[config.mk]
export PLATFORM = ihp-sg13g2
export DESIGN_NAME = sequence_playback_flat
export DESIGN_NICKNAME = d
export VERILOG_FILES = /design/src/rtl/sequence_playback_pkg.sv /design/src/rtl/sequence_playback_if.sv /design/src/rtl/sequence_playback_timer.sv /design/src/rtl/sequence_playback.sv /design/src/flat_wrapper.sv
export SDC_FILE = /design/constraint.sdc
export NUM_CORES = 1
export LEC_CHECK = 0
export ABC_CLOCK_PERIOD_IN_PS = 1700
export BUFFER_PORTS_ARGS = -buffer_cell sg13g2_buf_2
export CORE_MARGIN = 22
export CORE_UTILIZATION = 58
export CTS_CLUSTER_SIZE = 5
export DETAILED_ROUTE_END_ITERATION = 8
export PLACE_DENSITY = 0.9
export REMOVE_ABC_BUFFERS = 1
export SLEW_MARGIN = 20
export SYNTH_ARGS = -nofsm -noshare
export SYNTH_HDL_FRONTEND = slang
export SYNTH_SLANG_ARGS = --single-unit
[constraint.sdc]
create_clock -name clock -period 1.7 [get_ports clock]
set_input_delay 0.255 -clock clock [delete_from_list [all_inputs] [get_ports clock]]
set_output_delay 0.255 -clock clock [all_outputs]
set_load 0.005 [all_outputs]
[src/rtl/sequence_playback_pkg.sv]
// Shared widths and playback FSM encodings for the move-sequence game blocks.
package seq_pkg;
  localparam int MOVE_W  = 4;
  localparam int ADDR_W  = 5;
  localparam int LEVEL_W = 3;

  typedef enum logic [2:0] {
    S_IDLE,
    S_FETCH,
    S_CAPTURE,
    S_SHOW,
    S_GAP,
    S_DONE
  } state_e;

  // Move memory holds eight moves at the bottom of a 32-entry space.
  function automatic logic [ADDR_W-1:0] move_addr(input logic [LEVEL_W-1:0] idx);
    return {{(ADDR_W-LEVEL_W){1'b0}}, idx};
  endfunction
endpackage

[src/rtl/sequence_playback_if.sv]
// Move memory read port shared by the playback block and the memory.
interface sequence_playback_if;
  import seq_pkg::*;

  // Read port protocol: no valid/ready; the memory returns qR for the address
  // presented in the previous cycle, so the reader waits exactly one cycle.
  logic [ADDR_W-1:0] addressR;
  logic [MOVE_W-1:0] qR;

  modport master (output addressR, input qR);
  modport slave  (input addressR, output qR);
endinterface

[src/rtl/sequence_playback_timer.sv]
// Loadable down-counter that saturates at zero and flags when it gets there.
module playback_timer #(
  parameter int CNT_W = 26
) (
  input  logic             clock,
  input  logic             reset,
  input  logic             load,
  input  logic [CNT_W-1:0] loadValue,
  input  logic             en,
  output logic             zero
);
  logic [CNT_W-1:0] cnt_q, cnt_d;

  always_comb begin
    cnt_d = cnt_q;
    if (load) begin
      cnt_d = loadValue;
    end else if (en && (cnt_q != '0)) begin
      cnt_d = cnt_q - CNT_W'(1);
    end
  end

  always_ff @(posedge clock or negedge reset) begin
    if (!reset) cnt_q <= '0;
    else        cnt_q <= cnt_d;
  end

  assign zero = (cnt_q == '0);
endmodule

[src/rtl/sequence_playback.sv]
// Replays moves 0..level from the move memory on the LEDs, each lit for
// ON_CYCLES then dark for OFF_CYCLES, and pulses done after the last one.
module sequence_playback
  import seq_pkg::*;
#(
  parameter int ON_CYCLES  = 25_000_000,
  parameter int OFF_CYCLES = 12_500_000,
  parameter int CNT_W      = 26
) (
  input  logic                clock,
  input  logic                reset,
  input  logic                start,
  input  logic [LEVEL_W-1:0]  level,
  sequence_playback_if.master mem,
  output logic [MOVE_W-1:0]   leds,
  output logic                busy,
  output logic                done,
  output state_e              dbg_state
);
  state_e             state_q, state_d;
  logic [LEVEL_W-1:0] move_idx_q, move_idx_d;
  logic [LEVEL_W-1:0] last_idx_q, last_idx_d;
  logic [MOVE_W-1:0]  move_reg_q, move_reg_d;

  logic             tmr_load;
  logic [CNT_W-1:0] tmr_value;
  logic             tmr_en;
  logic             tmr_zero;

  playback_timer #(.CNT_W(CNT_W)) u_timer (
    .clock     (clock),
    .reset     (reset),
    .load      (tmr_load),
    .loadValue (tmr_value),
    .en        (tmr_en),
    .zero      (tmr_zero)
  );

  always_ff @(posedge clock or negedge reset) begin
    if (!reset) begin
      state_q    <= S_IDLE;
      move_idx_q <= '0;
      last_idx_q <= '0;
      move_reg_q <= '0;
    end else begin
      state_q    <= state_d;
      move_idx_q <= move_idx_d;
      last_idx_q <= last_idx_d;
      move_reg_q <= move_reg_d;
    end
  end

  always_comb begin
    state_d    = state_q;
    move_idx_d = move_idx_q;
    last_idx_d = last_idx_q;
    move_reg_d = move_reg_q;
    tmr_load   = 1'b0;
    tmr_value  = '0;
    tmr_en     = 1'b0;
    unique case (state_q)
      S_IDLE: begin
        if (start) begin
          last_idx_d = level;
          move_idx_d = '0;
          state_d    = S_FETCH;
        end
      end
      S_FETCH: state_d = S_CAPTURE;
      S_CAPTURE: begin
        // Memory data for the FETCH address is valid now.
        move_reg_d = mem.qR;
        tmr_load   = 1'b1;
        tmr_value  = CNT_W'(ON_CYCLES - 1);
        state_d    = S_SHOW;
      end
      S_SHOW: begin
        if (tmr_zero) begin
          tmr_load  = 1'b1;
          tmr_value = CNT_W'(OFF_CYCLES - 1);
          state_d   = S_GAP;
        end else begin
          tmr_en = 1'b1;
        end
      end
      S_GAP: begin
        if (tmr_zero) begin
          if (move_idx_q < last_idx_q) begin
            move_idx_d = move_idx_q + LEVEL_W'(1);
            state_d    = S_FETCH;
          end else begin
            state_d = S_DONE;
          end
        end else begin
          tmr_en = 1'b1;
        end
      end
      S_DONE:  state_d = S_IDLE;
      default: state_d = S_IDLE;
    endcase
  end

  assign mem.addressR = move_addr(move_idx_q);
  assign leds         = (state_q == S_SHOW) ? move_reg_q : '0;
  assign busy         = (state_q != S_IDLE);
  assign done         = (state_q == S_DONE);
  assign dbg_state    = state_q;
endmodule

[src/flat_wrapper.sv]
// flat-port wrapper written by rule: the top's interface ports become plain ports
module sequence_playback_flat import seq_pkg::*;
#(
  parameter int ON_CYCLES  = 25_000_000,
  parameter int OFF_CYCLES = 12_500_000,
  parameter int CNT_W      = 26
)
  (clock, reset, start, level, leds, busy, done, dbg_state, mem_addressR, mem_qR);
  sequence_playback_if mem_i ();
  input  logic clock;
  input  logic reset;
  input  logic start;
  input  logic [LEVEL_W-1:0] level;
  output logic [MOVE_W-1:0] leds;
  output logic busy;
  output logic done;
  output state_e dbg_state;
  output wire logic [$bits(mem_i.addressR)-1:0] mem_addressR;
  input wire logic [$bits(mem_i.qR)-1:0] mem_qR;
  assign mem_addressR = mem_i.addressR;
  assign mem_i.qR = mem_qR;
  sequence_playback #(.ON_CYCLES(ON_CYCLES), .OFF_CYCLES(OFF_CYCLES), .CNT_W(CNT_W)) u_core (.clock(clock), .reset(reset), .start(start), .level(level), .mem(mem_i), .leds(leds), .busy(busy), .done(done), .dbg_state(dbg_state));
endmodule
# After elaboration in Yosys (flattened, before gate mapping)
# Cells that the tools add are included.
# word_totals
regBits,39
inputBits,10
output_inout_bits,14
elab_cells,46
# op_classes
addsub,2
order_cmp,1
eq_ne,9
mux,18
n_reduce_logical,11
# ops
operator,count
$mux 26,2
$pmux 26 s2,1
$logic_not 26->1,1
$reduce_bool 26->1,1
$sub 26x1->26 const B,1
$mux 24,1
$mux 3,7
$pmux 3 s5,1
$eq 3x2->1 const B,2
$eq 3x3->1 const B,2
$ne 2x1->1 const B,3
$pmux 3 s2,1
$mux 4,1
$reduce_and 4->1,1
$reduce_bool 2->1,2
$add 3x1->3 const B,1
$eq 3x1->1 const B,1
$logic_not 3->1,1
$lt 3x3->1,1
$mux 1,3
$reduce_and 3->1,1
$reduce_bool 3->1,1
$ne 2x2->1 const B,1
$pmux 1 s2,1
other kinds (3),3

# Longest topological paths before layout
# Gate-level depths: netlist (run 1).
# depth
ltp_word,6
depth_mapped,8
depth_no_buf,6

# By module
# A second synthesis (run 1) with hierarchy kept.
# hier_totals
hier_cells,275
hier_area_um2,4337.9
# by_module_without_submodules
mod,instances,cells_per_inst,area_per_inst_um2,seq_area_each_um2
playback_timer,1,197,3033.4,1273.7
sequence_playback,1,78,1304.5,636.9

# Worst setup path before layout (run 1)
# Ideal clock, no wire load.
# synth_timing
path_kind,reg2reg
start,register u_core.u_timer.cnt_q[0]
end,register u_core.move_idx_q[1]
setup_ns,0.118
arrival_ns,1.154
required_time_ns,1.582
slack_ns,0.428
stages_incl_launch_ff,7
path_buffers,0
period_less_slack_ns,1.272
path_cell_list,dfrbpq_1 > nor4_2 > and2_2 > nand3_1 > nor3_2 > nand3_1 > mux2_1
# synth_between
elab_chain_len,3
# synth_rtl
item,line,source
from (decl),sequence_playback_timer.sv:12,"logic [CNT_W-1:0] cnt_q, cnt_d;"
from (signal assigned),sequence_playback_timer.sv:25,else cnt_q <= cnt_d;
$logic_not 26->1,sequence_playback_timer.sv:28,assign zero = (cnt_q == '0);
$ne 2x1->1 (no source line),-,
$reduce_and 4->1 (no source line),-,
to (signal assigned),sequence_playback.sv:47,move_idx_q <= move_idx_d;
to (decl),sequence_playback.sv:21,"logic [LEVEL_W-1:0] move_idx_q, move_idx_d;"
# No other way between the ends.
# A chain may end at the register's enable or synchronous reset.

# Worst setup path after layout (run 1)
# layout_timing
start,register u_core.u_timer.cnt_q[15]
end,register u_core.move_idx_q[1]
# The elaborated chain is that of the path after synthesis.

==> results of run 1 <==
## path summary, 6_finish.rpt
path                                                   endpoint  cells after the start  slack, ns
max reg2reg                    u_core.move_idx_q[1]$_DFFE_PN0P_                      7       0.20
max                            u_core.move_idx_q[1]$_DFFE_PN0P_                      7       0.20
max in group asynchronous      u_core.move_reg_q[3]$_DFFE_PN0P_                      3       0.99
min reg2reg                u_core.u_timer.cnt_q[25]$_DFFE_PN0P_                      2       0.27
min                            u_core.last_idx_q[0]$_DFFE_PN0P_                      2       0.22
min in group asynchronous   u_core.u_timer.cnt_q[5]$_DFFE_PN0P_                      1       0.26
## cells by family (layout without fill, tap and decap cells)
group / count (synthesis) / in the layout
buf+inv: 19 / 58
mux: 9 / 9
simple gates: 127 / 127
flops: 39 / 39
other cells: 1 / 2
xor+xnor: 5 / 5
compound gates: 30 / 30
## Yosys cell counts (all sizes together), types with 2 or more instances
cell | n | share of area, %
and2 | 11 | 2.7
nand3b | 2 | 0.67
nor4 | 5 | 2.0
nand2 | 22 | 4.3
nor3 | 9 | 2.5
xor2 | 4 | 1.5
nor2 | 17 | 3.4
a21o | 2 | 0.67
or4 | 5 | 1.9
inv | 8 | 1.1
mux2 | 9 | 4.3
nand2b | 8 | 2.0
nand4 | 10 | 2.9
o21ai | 19 | 4.5
buf | 11 | 2.3
and4 | 2 | 0.76
and3 | 4 | 1.3
dfrbpq | 39 | 50
nand3 | 27 | 6.4
or2 | 4 | 0.95
a21oi | 7 | 2.0
## per-stage QoR
stage / hold slack, ns / instances / utilization [%]
final: 0.216 / 270 / 65.6
after floorplan: 0.248 / 220 / -
after global routing: 0.201 / 270 / 65.6
after global placement: 0.263 / 259 / 63.3
after CTS: 0.207 / 269 / 65.4
after detailed placement: 0.263 / 259 / 63.3
## what timing repair did
item,in CTS,in global routing
hold endpoints to repair,0,0
setup buffers,0,1
endpoints found under the setup margin,0,1
hold buffers,0,0
## critical path: stages, from the launching register on
cell	delay, ns
dfrbpq_1	0.22
nor4_2	0.18
and4_1	0.23
nand3_1	0.18
buf_4	0.14
nor3_2	0.12
nand3_1	0.15
mux2_1	0.16
## where the power goes
group | switching, uW | internal (uW)
logic | 16.4 | 13.3
clock network | 192 | 195
registers | 1.55 | 1190
## state kept, by name, summed over array words and instances (netlist names)
signal	cells
u_core.last_idx_q	3
u_core.move_idx_q	3
u_core.move_reg_q	4
u_core.u_timer.cnt_q	26
u_core.dbg_state	3
## routing by layer
metal / vias to the layer above / track usage [%] / share of wire, %
Metal5: - / 0 / 0
Metal4: 0 / 0 / 3.0
Metal3: 51 / 9.23 / 40
Metal2: 853 / 17.1 / 57
Metal1: 918 / - / -
## final cells by class
type                            instances  area, um^2
Inverter                                8        43.5
Tie cell                                2        14.5
Clock inverter                          1        5.44
Clock buffer                            9         131
Sequential cell                        39        1910
Multi-Input combinational cell        171        1760
Fill cell                             326        2200
Timing Repair Buffer                   40         341
==> impl_metrics.csv, run 1 <==
group,metric,value,unit
run_status,outcome,"finished clean",
synthesis,syn-mean-instance-area,16.6,um^2
synthesis,synth_ff_type,"dfrbpq_1",
timing,setup_ws,0.196,ns
synthesis,seq_area_frac_synth,50.2,%
worst_setup_path,startpoint_type,"flop",
synthesis,synth_simple_gate_area_share,32.1,%
synthesis,synth.distinct_cells,34,
worst_setup_path,critPathMaxFanout,5,
timing,slew_violations,0,
synthesis,synth_compound_area_share,7.82,%
worst_setup_path,critPathKind,"reg2reg",
cells_and_area,drive_gt1_share,16.7,%
timing,post-route-min-period,1.50,ns
cts,cts_root_buffer,"buf_4",
route,dr_wl_metal3,2790,um
cts,cts_resized,0,
die,taps,0,
die,dieArea,0.0156,mm^2
worst_setup_path,end_kind,"flop",
worst_setup_path,cp-startpoint,"u_core.u_timer.cnt_q[15]$_DFFE_PN0P_",
route,vias,1822,
cts,cts.clk_slew.worst_paths,0.04,ns
synthesis,synth_comb_area_leader,"simple AND/OR/NAND/NOR gates",
grt,grt_max_degree,9,
timing,fin_skew,0.00271,ns
synthesis,postSynthCellCount,230,
min_path,min-delay-start,"level[0]",
grt,grt_pass1_wl,10900,um
cells_and_area,antenna_cells,0,
route,drt-pass1-iter-count,4,
flow_run,cap_violations,0,
die,die_w,125,um
synthesis,ys_ff_latch,39,
cells_and_area,area_growth,10.4,%
power_and_ir_drop,irDropWorstVdd,0.00344,V
die,rows,21,
synthesis,netlist_area,0.00381,mm^2
synthesis,ys.warnings.count,1,
timing,setup_tns,0,ns
cts,cts_tree,"done",
cts,insertion_delay,0.23,ns
timing,rsz0062_at_grt,"false",
timing,finalCritPeriodShare,88.5,%
grt,antenna_found_initial,0,
route,avgViaCountPerCell,6.75,
worst_setup_path,reg2reg_from,"u_core.u_timer.cnt_q[15]$_DFFE_PN0P_",
timing,hold_violations,0,
cells_and_area,layout_common_cells,"dfrbpq_1, nand3_1, buf_2",
route,drt-initial-drc-count,77,
timing,max_slew_margin,85.3,%
timing,worst_slew_pin_slew,0.370,ns
die,start_util,59.5,%
placement,gp_congestion,0.485,
power_and_ir_drop,finalPower,1610,uW
cells_and_area,fin_area,0.00420,mm^2
die,fp.dieH,125,um
timing,setup_viol,0,
grt,grtUsageTotal,6.32,%
die,core,0.00640,mm^2
min_path,hp-class,"in2reg",
synthesis,synth_xor_area_share,1.91,%
route,wl_metal2,3930,um
route,route.detailed.drc,0,
timing,maxClockFrequency,665,MHz
grt,first_global_vias,1823,
worst_setup_path,critPathRequiredTime,1.81,ns
placement,place_ws,0.160,ns
timing,drv_fanout,0,
placement,placed_area,0.00405,mm^2
placement,dp_hpwl,5270,um
synthesis,post_synth_mux_area_share,4.29,%
power_and_ir_drop,power_density,383,mW/mm^2
route,routedWlPerCell,25.7,um
cts,clkSinkCount,39,
cts,htree_levels,3,
cts,numCtsBuffers,9,
route,dr_wl_metal4,209,um
power_and_ir_drop,p_leak,0.159,uW
route,ant_nets,0,
placement,io_buffers,21,
worst_setup_path,arrival,1.62,ns
cells_and_area,layout_commonest_cell,"dfrbpq_1",
grt,overflow,0,
die,ios,24,
cts,cts_max_path_buffers,2,
route,wl,6930,um
cells_and_area,final_nets,281,
No activity file was read; power rests on OpenSTA's default activity.
==> run 2, diff against run 1 <==
--- a/config.mk
+++ b/config.mk
@@ -7,6 +7,7 @@
 export LEC_CHECK = 0
 export ABC_CLOCK_PERIOD_IN_PS = 1700
 export BUFFER_PORTS_ARGS = -buffer_cell sg13g2_buf_2
+export CORE_ASPECT_RATIO = 0.7
 export CORE_MARGIN = 22
 export CORE_UTILIZATION = 58
 export CTS_CLUSTER_SIZE = 5
==> run 2 against run 1 <==
  * Clock power is 2% higher
  * Routed wire length is 4.5% lower
  * Via count is 4.1% lower
  * Hold slack hardly changed
  * Critical path type unchanged
  * Largest power group unchanged
==> impl_metrics.csv, run 2 (synthesis results as in run 1) <==
group,metric,value,unit
min_path,hp-class,"in2reg",
power_and_ir_drop,finalPower,1620,uW
die,start_util,61.4,%
timing,worst_slew_pin_slew,0.356,ns
power_and_ir_drop,p_sw,217,uW
timing,post-route-min-period,1.52,ns
power_and_ir_drop,irDropWorstVdd,0.00228,V
placement,io_buffers,21,
timing,maxClockFrequency,660,MHz
worst_setup_path,arrival,1.62,ns
timing,drv_fanout,0,
cells_and_area,fillCellCount,298,
timing,max_slew_margin,85.8,%
die,core,0.00620,mm^2
cells_and_area,layout_commonest_cell,"dfrbpq_1",
cts,numCtsBuffers,9,
power_and_ir_drop,power_frac_seq,73.7,%
route,drt-initial-drc-count,140,
worst_setup_path,cp-startpoint,"u_core.u_timer.cnt_q[17]$_DFFE_PN0P_",
cts,cts_setup_buffers,0,
timing,hold_violations,0,
worst_setup_path,critPathRequiredTime,1.81,ns
run_status,outcome,"finished clean",
route,ant_nets,0,
placement,place_ws,0.212,ns
power_and_ir_drop,p_int,1400,uW
power_and_ir_drop,pwr-share-comb,1.9,%
worst_setup_path,end_kind,"flop",
grt,grtUsageTotal,6.04,%
die,taps,0,
cts,cts.clk_slew.worst_paths,0.04,ns
die,rows,17,
cts,cts_tree,"done",
grt,grt_max_degree,9,
die,fp.dieH,112,um
grt,antenna_found_initial,0,
power_and_ir_drop,swShare,13.4,%
cells_and_area,drive_gt1_share,15.6,%
route,drt-pass1-iter-count,4,
cells_and_area,area_growth,10.1,%
timing,setup_viol,0,
worst_setup_path,timing.rr.end,"u_core.u_timer.cnt_q[0]$_DFFE_PN0P_",
worst_setup_path,r2r_slack,0.18,ns
cts,clkSinkCount,39,
cts,ctsHoldBuffers,0,
cts,htree_levels,3,
worst_setup_path,reg2reg_from,"u_core.u_timer.cnt_q[17]$_DFFE_PN0P_",
route,routedWlPerCell,24.6,um
grt,overflow,0,
timing,fin_skew,0.00490,ns
die,dieArea,0.0157,mm^2
route,wl,6620,um
power_and_ir_drop,power_density,386,mW/mm^2
worst_setup_path,startpoint_type,"flop",
cells_and_area,largest_register,"u_core.u_timer.cnt_q",
grt,grt_pass1_wl,10700,um
timing,finalCritPeriodShare,89.1,%
route,avgViaCountPerCell,6.50,
cells_and_area,layout_common_cells,"dfrbpq_1, nand3_1, nand2_1, buf_2, o21ai_1",
worst_setup_path,worstSetupEndpoint,"u_core.u_timer.cnt_q[0]$_DFFE_PN0P_",
placement,dp_hpwl,5110,um
cts,cts_resized,0,
timing,setup_tns,0,ns
cts,insertion_delay,0.23,ns
worst_setup_path,critPathKind,"reg2reg",
timing,setup_ws,0.185,ns
cts,cts_max_path_buffers,2,
route,vias,1748,
worst_setup_path,r2r_cells,7,
cells_and_area,antenna_cells,0,
flow_run,cap_violations,0,
die,die_w,141,um
cells_and_area,final_nets,280,
cts,cts_root_buffer,"buf_4",
grt,first_global_vias,1848,
die,ios,24,
power_and_ir_drop,p_clk_share,24.4,%
cells_and_area,reg.largest.list,"u_core.u_timer.cnt_q: 26 flops, u_core.move_reg_q: 4 flops",
timing,slew_violations,0,
worst_setup_path,critPathMaxFanout,7,
placement,gp_congestion,0.491,
cells_and_area,largest_reg_flops,26,
power_and_ir_drop,p_leak,0.148,uW
route,route.detailed.drc,0,
timing,rsz0062_at_grt,"false",
run 2: worst min-delay path by stage:
stage	start	to	slack [ns]	depth (start not counted)
4_1_cts	level[0]	u_core.last_idx_q[0]$_DFFE_PN0P_	0.20	2
2_1_floorplan	u_core.u_timer.cnt_q[25]$_DFFE_PN0P_	u_core.u_timer.cnt_q[25]$_DFFE_PN0P_	0.25	2
5_1_grt	level[1]	u_core.last_idx_q[1]$_DFFE_PN0P_	0.19	2
3_5_place_dp	u_core.u_timer.cnt_q[25]$_DFFE_PN0P_	u_core.u_timer.cnt_q[25]$_DFFE_PN0P_	0.28	2
3_3_place_gp	u_core.u_timer.cnt_q[25]$_DFFE_PN0P_	u_core.u_timer.cnt_q[25]$_DFFE_PN0P_	0.26	2
6_report	level[0]	u_core.last_idx_q[0]$_DFFE_PN0P_	0.22	2
run 2: metal layers:
| metal | track usage (%) | routed length [um] | vias to the layer above |
|---|---|---|---|
| Metal1 | - | - | 920 |
| Metal2 | 13.4 | 3070 | 795 |
| Metal3 | 11.0 | 3340 | 30 |
| Metal4 | 0 | 195 | 3 |
| Metal5 | 0 | 20 | - |
run 2: layout make-up:
cell class | instances | area (um^2) | share of cell area [%]
Inverter | 8 | 43.5 | 1.04
Tie cell | 2 | 14.5 | 0.346
Multi-Input combinational cell | 171 | 1760 | 41.9
Clock buffer | 9 | 131 | 3.12
Clock inverter | 1 | 5.44 | 0.130
Timing Repair Buffer | 39 | 328 | 7.84
Sequential cell | 39 | 1910 | 45.6
run 2: stage by stage:
| stage | hold WS, ns | instances | util [%] | instance area (um^2) |
|---|---|---|---|---|
| 2_1_floorplan | 0.248 | 220 | - | 3720 |
| 5_1_grt | 0.187 | 269 | 67.6 | 4190 |
| 4_1_cts | 0.202 | 269 | 67.6 | 4190 |
| 6_report | 0.216 | 269 | 67.6 | 4190 |
| 3_5_place_dp | 0.276 | 259 | 65.4 | 4050 |
| 3_3_place_gp | 0.263 | 259 | 65.4 | 4050 |
run 2: critical path: stages, from the launching register on:
cell	delay (ns)
dfrbpq_1	0.24
nor4_2	0.18
and4_1	0.24
nand3_1	0.24
buf_1	0.20
nand2_2	0.10
xor2_1	0.13
nand2_1	0.06
run 2: power by group through the flow:
stage / Combinational (uW) / Sequential (uW) / Clock, uW
after global routing: 33.4 / 1190 / 439
after global placement: 29.8 / 1210 / 0
after floorplan: 5.03 / 1210 / 0
after CTS: 30.6 / 1190 / 404
after detailed placement: 30.4 / 1210 / 0
final: 30.1 / 1190 / 394
==> run 3, diff against run 2 <==
--- a/config.mk
+++ b/config.mk
@@ -5,15 +5,15 @@
 export SDC_FILE = /design/constraint.sdc
 export NUM_CORES = 1
 export LEC_CHECK = 0
+export ABC_AREA = 1
 export ABC_CLOCK_PERIOD_IN_PS = 1700
 export BUFFER_PORTS_ARGS = -buffer_cell sg13g2_buf_2
 export CORE_ASPECT_RATIO = 0.7
 export CORE_MARGIN = 22
-export CORE_UTILIZATION = 58
-export CTS_CLUSTER_SIZE = 5
+export CORE_UTILIZATION = 59
+export CTS_CLUSTER_SIZE = 6
 export DETAILED_ROUTE_END_ITERATION = 8
-export PLACE_DENSITY = 0.9
-export REMOVE_ABC_BUFFERS = 1
+export PLACE_DENSITY = 0.91
 export SLEW_MARGIN = 20
 export SYNTH_ARGS = -nofsm -noshare
 export SYNTH_HDL_FRONTEND = slang
==> run 3 against run 2 <==
  * Sequential power about the same
  * Design area up 4.7%
  * Routed wire length up 7.1%
  * Cell count up 22%
  * Synthesized cell count up 22%
  * Flip-flop and latch count unchanged
  * Sequential share of layout area down 2.0 points
  * Fmax down 1.8%
  * Utilization up 2.5 points
  * Combinational power up 4%
  * Worst setup slack worse by 0.028 ns
  * Non-clock buffer count up 2
  * Critical path type unchanged
==> impl_metrics.csv, run 3 <==
group,metric,value,unit
cells_and_area,reg.largest.list,"u_core.u_timer.cnt_q: 26 flops, u_core.move_reg_q: 4 flops",
cells_and_area,layout_commonest_cell,"nand2_1",
flow_run,cap_violations,0,
placement,io_buffers,21,
timing,drv_fanout,0,
power_and_ir_drop,p_sw,220,uW
cts,insertion_delay,0.23,ns
route,wl_metal2,3440,um
run_status,outcome,"finished clean",
synthesis,synth_ff_type,"dfrbpq_1",
timing,worst_slew_pin_slew,0.283,ns
cts,clkSinkCount,39,
timing,hold_violations,0,
cts,ctsHoldBuffers,0,
timing,finalCritPeriodShare,90.8,%
worst_setup_path,critPathMaxFanout,6,
timing,post-route-min-period,1.54,ns
worst_setup_path,critPathTopFamily,"simple AND/OR/NAND/NOR gates",
die,taps,0,
timing,maxClockFrequency,648,MHz
worst_setup_path,cp_num_buf_inv,1,
synthesis,synth_most_common_cell,"nand2_1",
cells_and_area,layout_common_cells,"nand2_1, dfrbpq_1, nor2_1",
worst_setup_path,critPathKind,"reg2reg",
timing,fin_skew,0.00494,ns
die,ios,24,
cts,cts_max_path_buffers,2,
power_and_ir_drop,irDropWorstVdd,0.00446,V
worst_setup_path,startpoint_type,"flop",
timing,slew_violations,0,
power_and_ir_drop,p_int,1390,uW
cells_and_area,antenna_cells,0,
synthesis,synthTopCellsByCount,"nand2_1, dfrbpq_1, nor2_1",
die,core,0.00626,mm^2
cts,cts_tree,"done",
route,vias,1977,
worst_setup_path,end_kind,"flop",
route,routed.top_layer,"Metal4",
cells_and_area,final_nets,338,
grt,first_global_vias,1938,
die,die_w,142,um
power_and_ir_drop,p_leak,0.142,uW
cts,numCtsBuffers,9,
route,avgViaCountPerCell,6.05,
cells_and_area,drive_gt1_share,14.7,%
timing,setup_tns,0,ns
synthesis,netlist_area,0.00396,mm^2
route,wl,7090,um
grt,grt_max_degree,9,
timing,setup_viol,0,
synthesis,ys.warnings.count,1,
power_and_ir_drop,pwr-share-comb,1.9,%
cells_and_area,fin_util,70.0,%
cts,cts_root_buffer,"buf_4",
route,ant_nets,0,
worst_setup_path,critPathRequiredTime,1.81,ns
power_and_ir_drop,p_clk_share,24.6,%
grt,antenna_found_initial,0,
worst_setup_path,arrival,1.65,ns
placement,gp_congestion,0.521,
die,start_util,63.3,%
cells_and_area,largest_register,"u_core.u_timer.cnt_q",
synthesis,ys_ff_latch,39,
die,fp.dieH,113,um
worst_setup_path,slowest_stage,"dfrbpq_1",
placement,place_ws,0.111,ns
power_and_ir_drop,power_frac_seq,73.5,%
cts,cts.clk_slew.worst_paths,0.04,ns
synthesis,synth.distinct_cells,28,
placement,dp_hpwl,5570,um
synthesis,seq_area_frac_synth,48.2,%
route,drt-pass1-iter-count,4,
timing,max_slew_margin,88.7,%
grt,grtUsageTotal,6.60,%
route,drt-initial-drc-count,121,
cells_and_area,largest_reg_flops,26,
cts,htree_levels,3,
worst_setup_path,path_cells,"nor2_2, nand3_1, nor2_2, nand4_1, nor3_2, nand3_1, nand2_2, buf_1, nor3_1, nor2_1",
synthesis,postSynthCellCount,280,
route,dr_wl_metal4,326,um
grt,overflow,0,
synthesis,synthTopCellsByArea,"dfrbpq_1, nand2_1, nor2_1, nand3_1, inv_1",
die,dieArea,0.0160,mm^2
min_path,hp-class,"in2reg",
die,rows,17,
route,routedWlPerCell,21.7,um
power_and_ir_drop,power_density,368,mW/mm^2
cells_and_area,area_growth,10.7,%
timing,setup_ws,0.157,ns
power_and_ir_drop,swShare,13.6,%
synthesis,yosysTopAreaCell,"dfrbpq_1",
route,route.detailed.drc,0,
worst_setup_path,critPathMaxStageDelay,0.20,ns
route,dr_wl_metal3,3330,um
synthesis,syn-mean-instance-area,14.1,um^2
grt,grt_pass1_wl,11700,um
synthesis,synth_top_area_share,48.2,%
timing,rsz0062_at_grt,"false",
-- run 3: cell count changes in the layout (fill, tap and decap cells not counted), moves of 4 or more --
cell     before  now
nand2_1      21   69
nand2_2       1    5
and2_1       10    3
xor2_1        4    0
and3_1        4    0
a21oi_1       5   14
nor2b_1       1    7
nand4_1      10    4
inv_1         9   27
nor2_1       15   30
mux2_1        9    4
o21ai_1      19   15
or4_1         5    0
-- run 3: final timing paths --
path                       slack (ns)                           startpoint  cells past startpoint                                    to
min                              0.21                             level[2]                      3      u_core.last_idx_q[2]$_DFFE_PN0P_
max                              0.16  u_core.u_timer.cnt_q[0]$_DFFE_PN0P_                     10  u_core.u_timer.cnt_q[14]$_DFFE_PN0P_
min reg2reg                      0.29  u_core.u_timer.cnt_q[9]$_DFFE_PN0P_                      2   u_core.u_timer.cnt_q[9]$_DFFE_PN0P_
max in group asynchronous        0.98                                reset                      3   u_core.u_timer.cnt_q[1]$_DFFE_PN0P_
max reg2reg                      0.16  u_core.u_timer.cnt_q[0]$_DFFE_PN0P_                     10  u_core.u_timer.cnt_q[14]$_DFFE_PN0P_
min in group asynchronous        0.41                                reset                      2  u_core.u_timer.cnt_q[24]$_DFFE_PN0P_
-- run 3: area by class of cell --
class	instances	area (um^2)
Fill cell	298	1880
Tie cell	2	14.5
Sequential cell	39	1910
Timing Repair Buffer	41	341
Multi-Input combinational cell	209	1840
Clock buffer	9	131
Inverter	26	142
Clock inverter	1	5.44
-- run 3: timing repair --
action / 4_1_cts / 5_1_grt
setup buffers: 0 / 3
setup endpoints to repair: 0 / 8
gates resized for setup: 0 / 3
-- run 3: layer usage --
| metal | vias to the layer above | track usage (%) |
|---|---|---|
| Metal5 | - | 0 |
| Metal4 | 0 | 0 |
| Metal3 | 67 | 10.8 |
| Metal2 | 886 | 16.3 |
| Metal1 | 1024 | - |
-- run 3: cells by family after synthesis --
| logic type | share of synthesized area [%] |
|---|---|
| and+or+nand+nor | 36.2 |
| DFF | 48.2 |
| AOI/OAI and AO/OA | 7.33 |
| buffers and inverters | 5.08 |
| muxes | 1.83 |
| xor gates and xnor gates | 1.10 |
| other | 0.183 |
-- run 3: worst register-to-register path: cells and delay by family, from the launching register on --
family                 cells  stage delay, ns
flip-flops                 1            0.20
AND/OR/NAND/NOR            9            1.08
buffers and inverters      1            0.14
-- run 3: through the flow --
stage / cells / hold slack [ns] / area (um^2) / total power, uW
2_1_floorplan: 281 / 0.266 / 3970 / 1200
3_3_place_gp: 314 / 0.278 / 4220 / 1230
3_5_place_dp: 314 / 0.279 / 4220 / 1230
4_1_cts: 324 / 0.194 / 4360 / 1620
5_1_grt: 327 / 0.179 / 4390 / 1660
6_report: 327 / 0.209 / 4390 / 1610
-- run 3: power groups by stage --
stage	Combinational, uW	Sequential [uW]	Clock (uW)
after floorplan	6.18	1200	0
after global placement	30.5	1200	0
after detailed placement	31.1	1200	0
after CTS	31.3	1190	407
after global routing	34.7	1180	444
final	31.2	1190	397
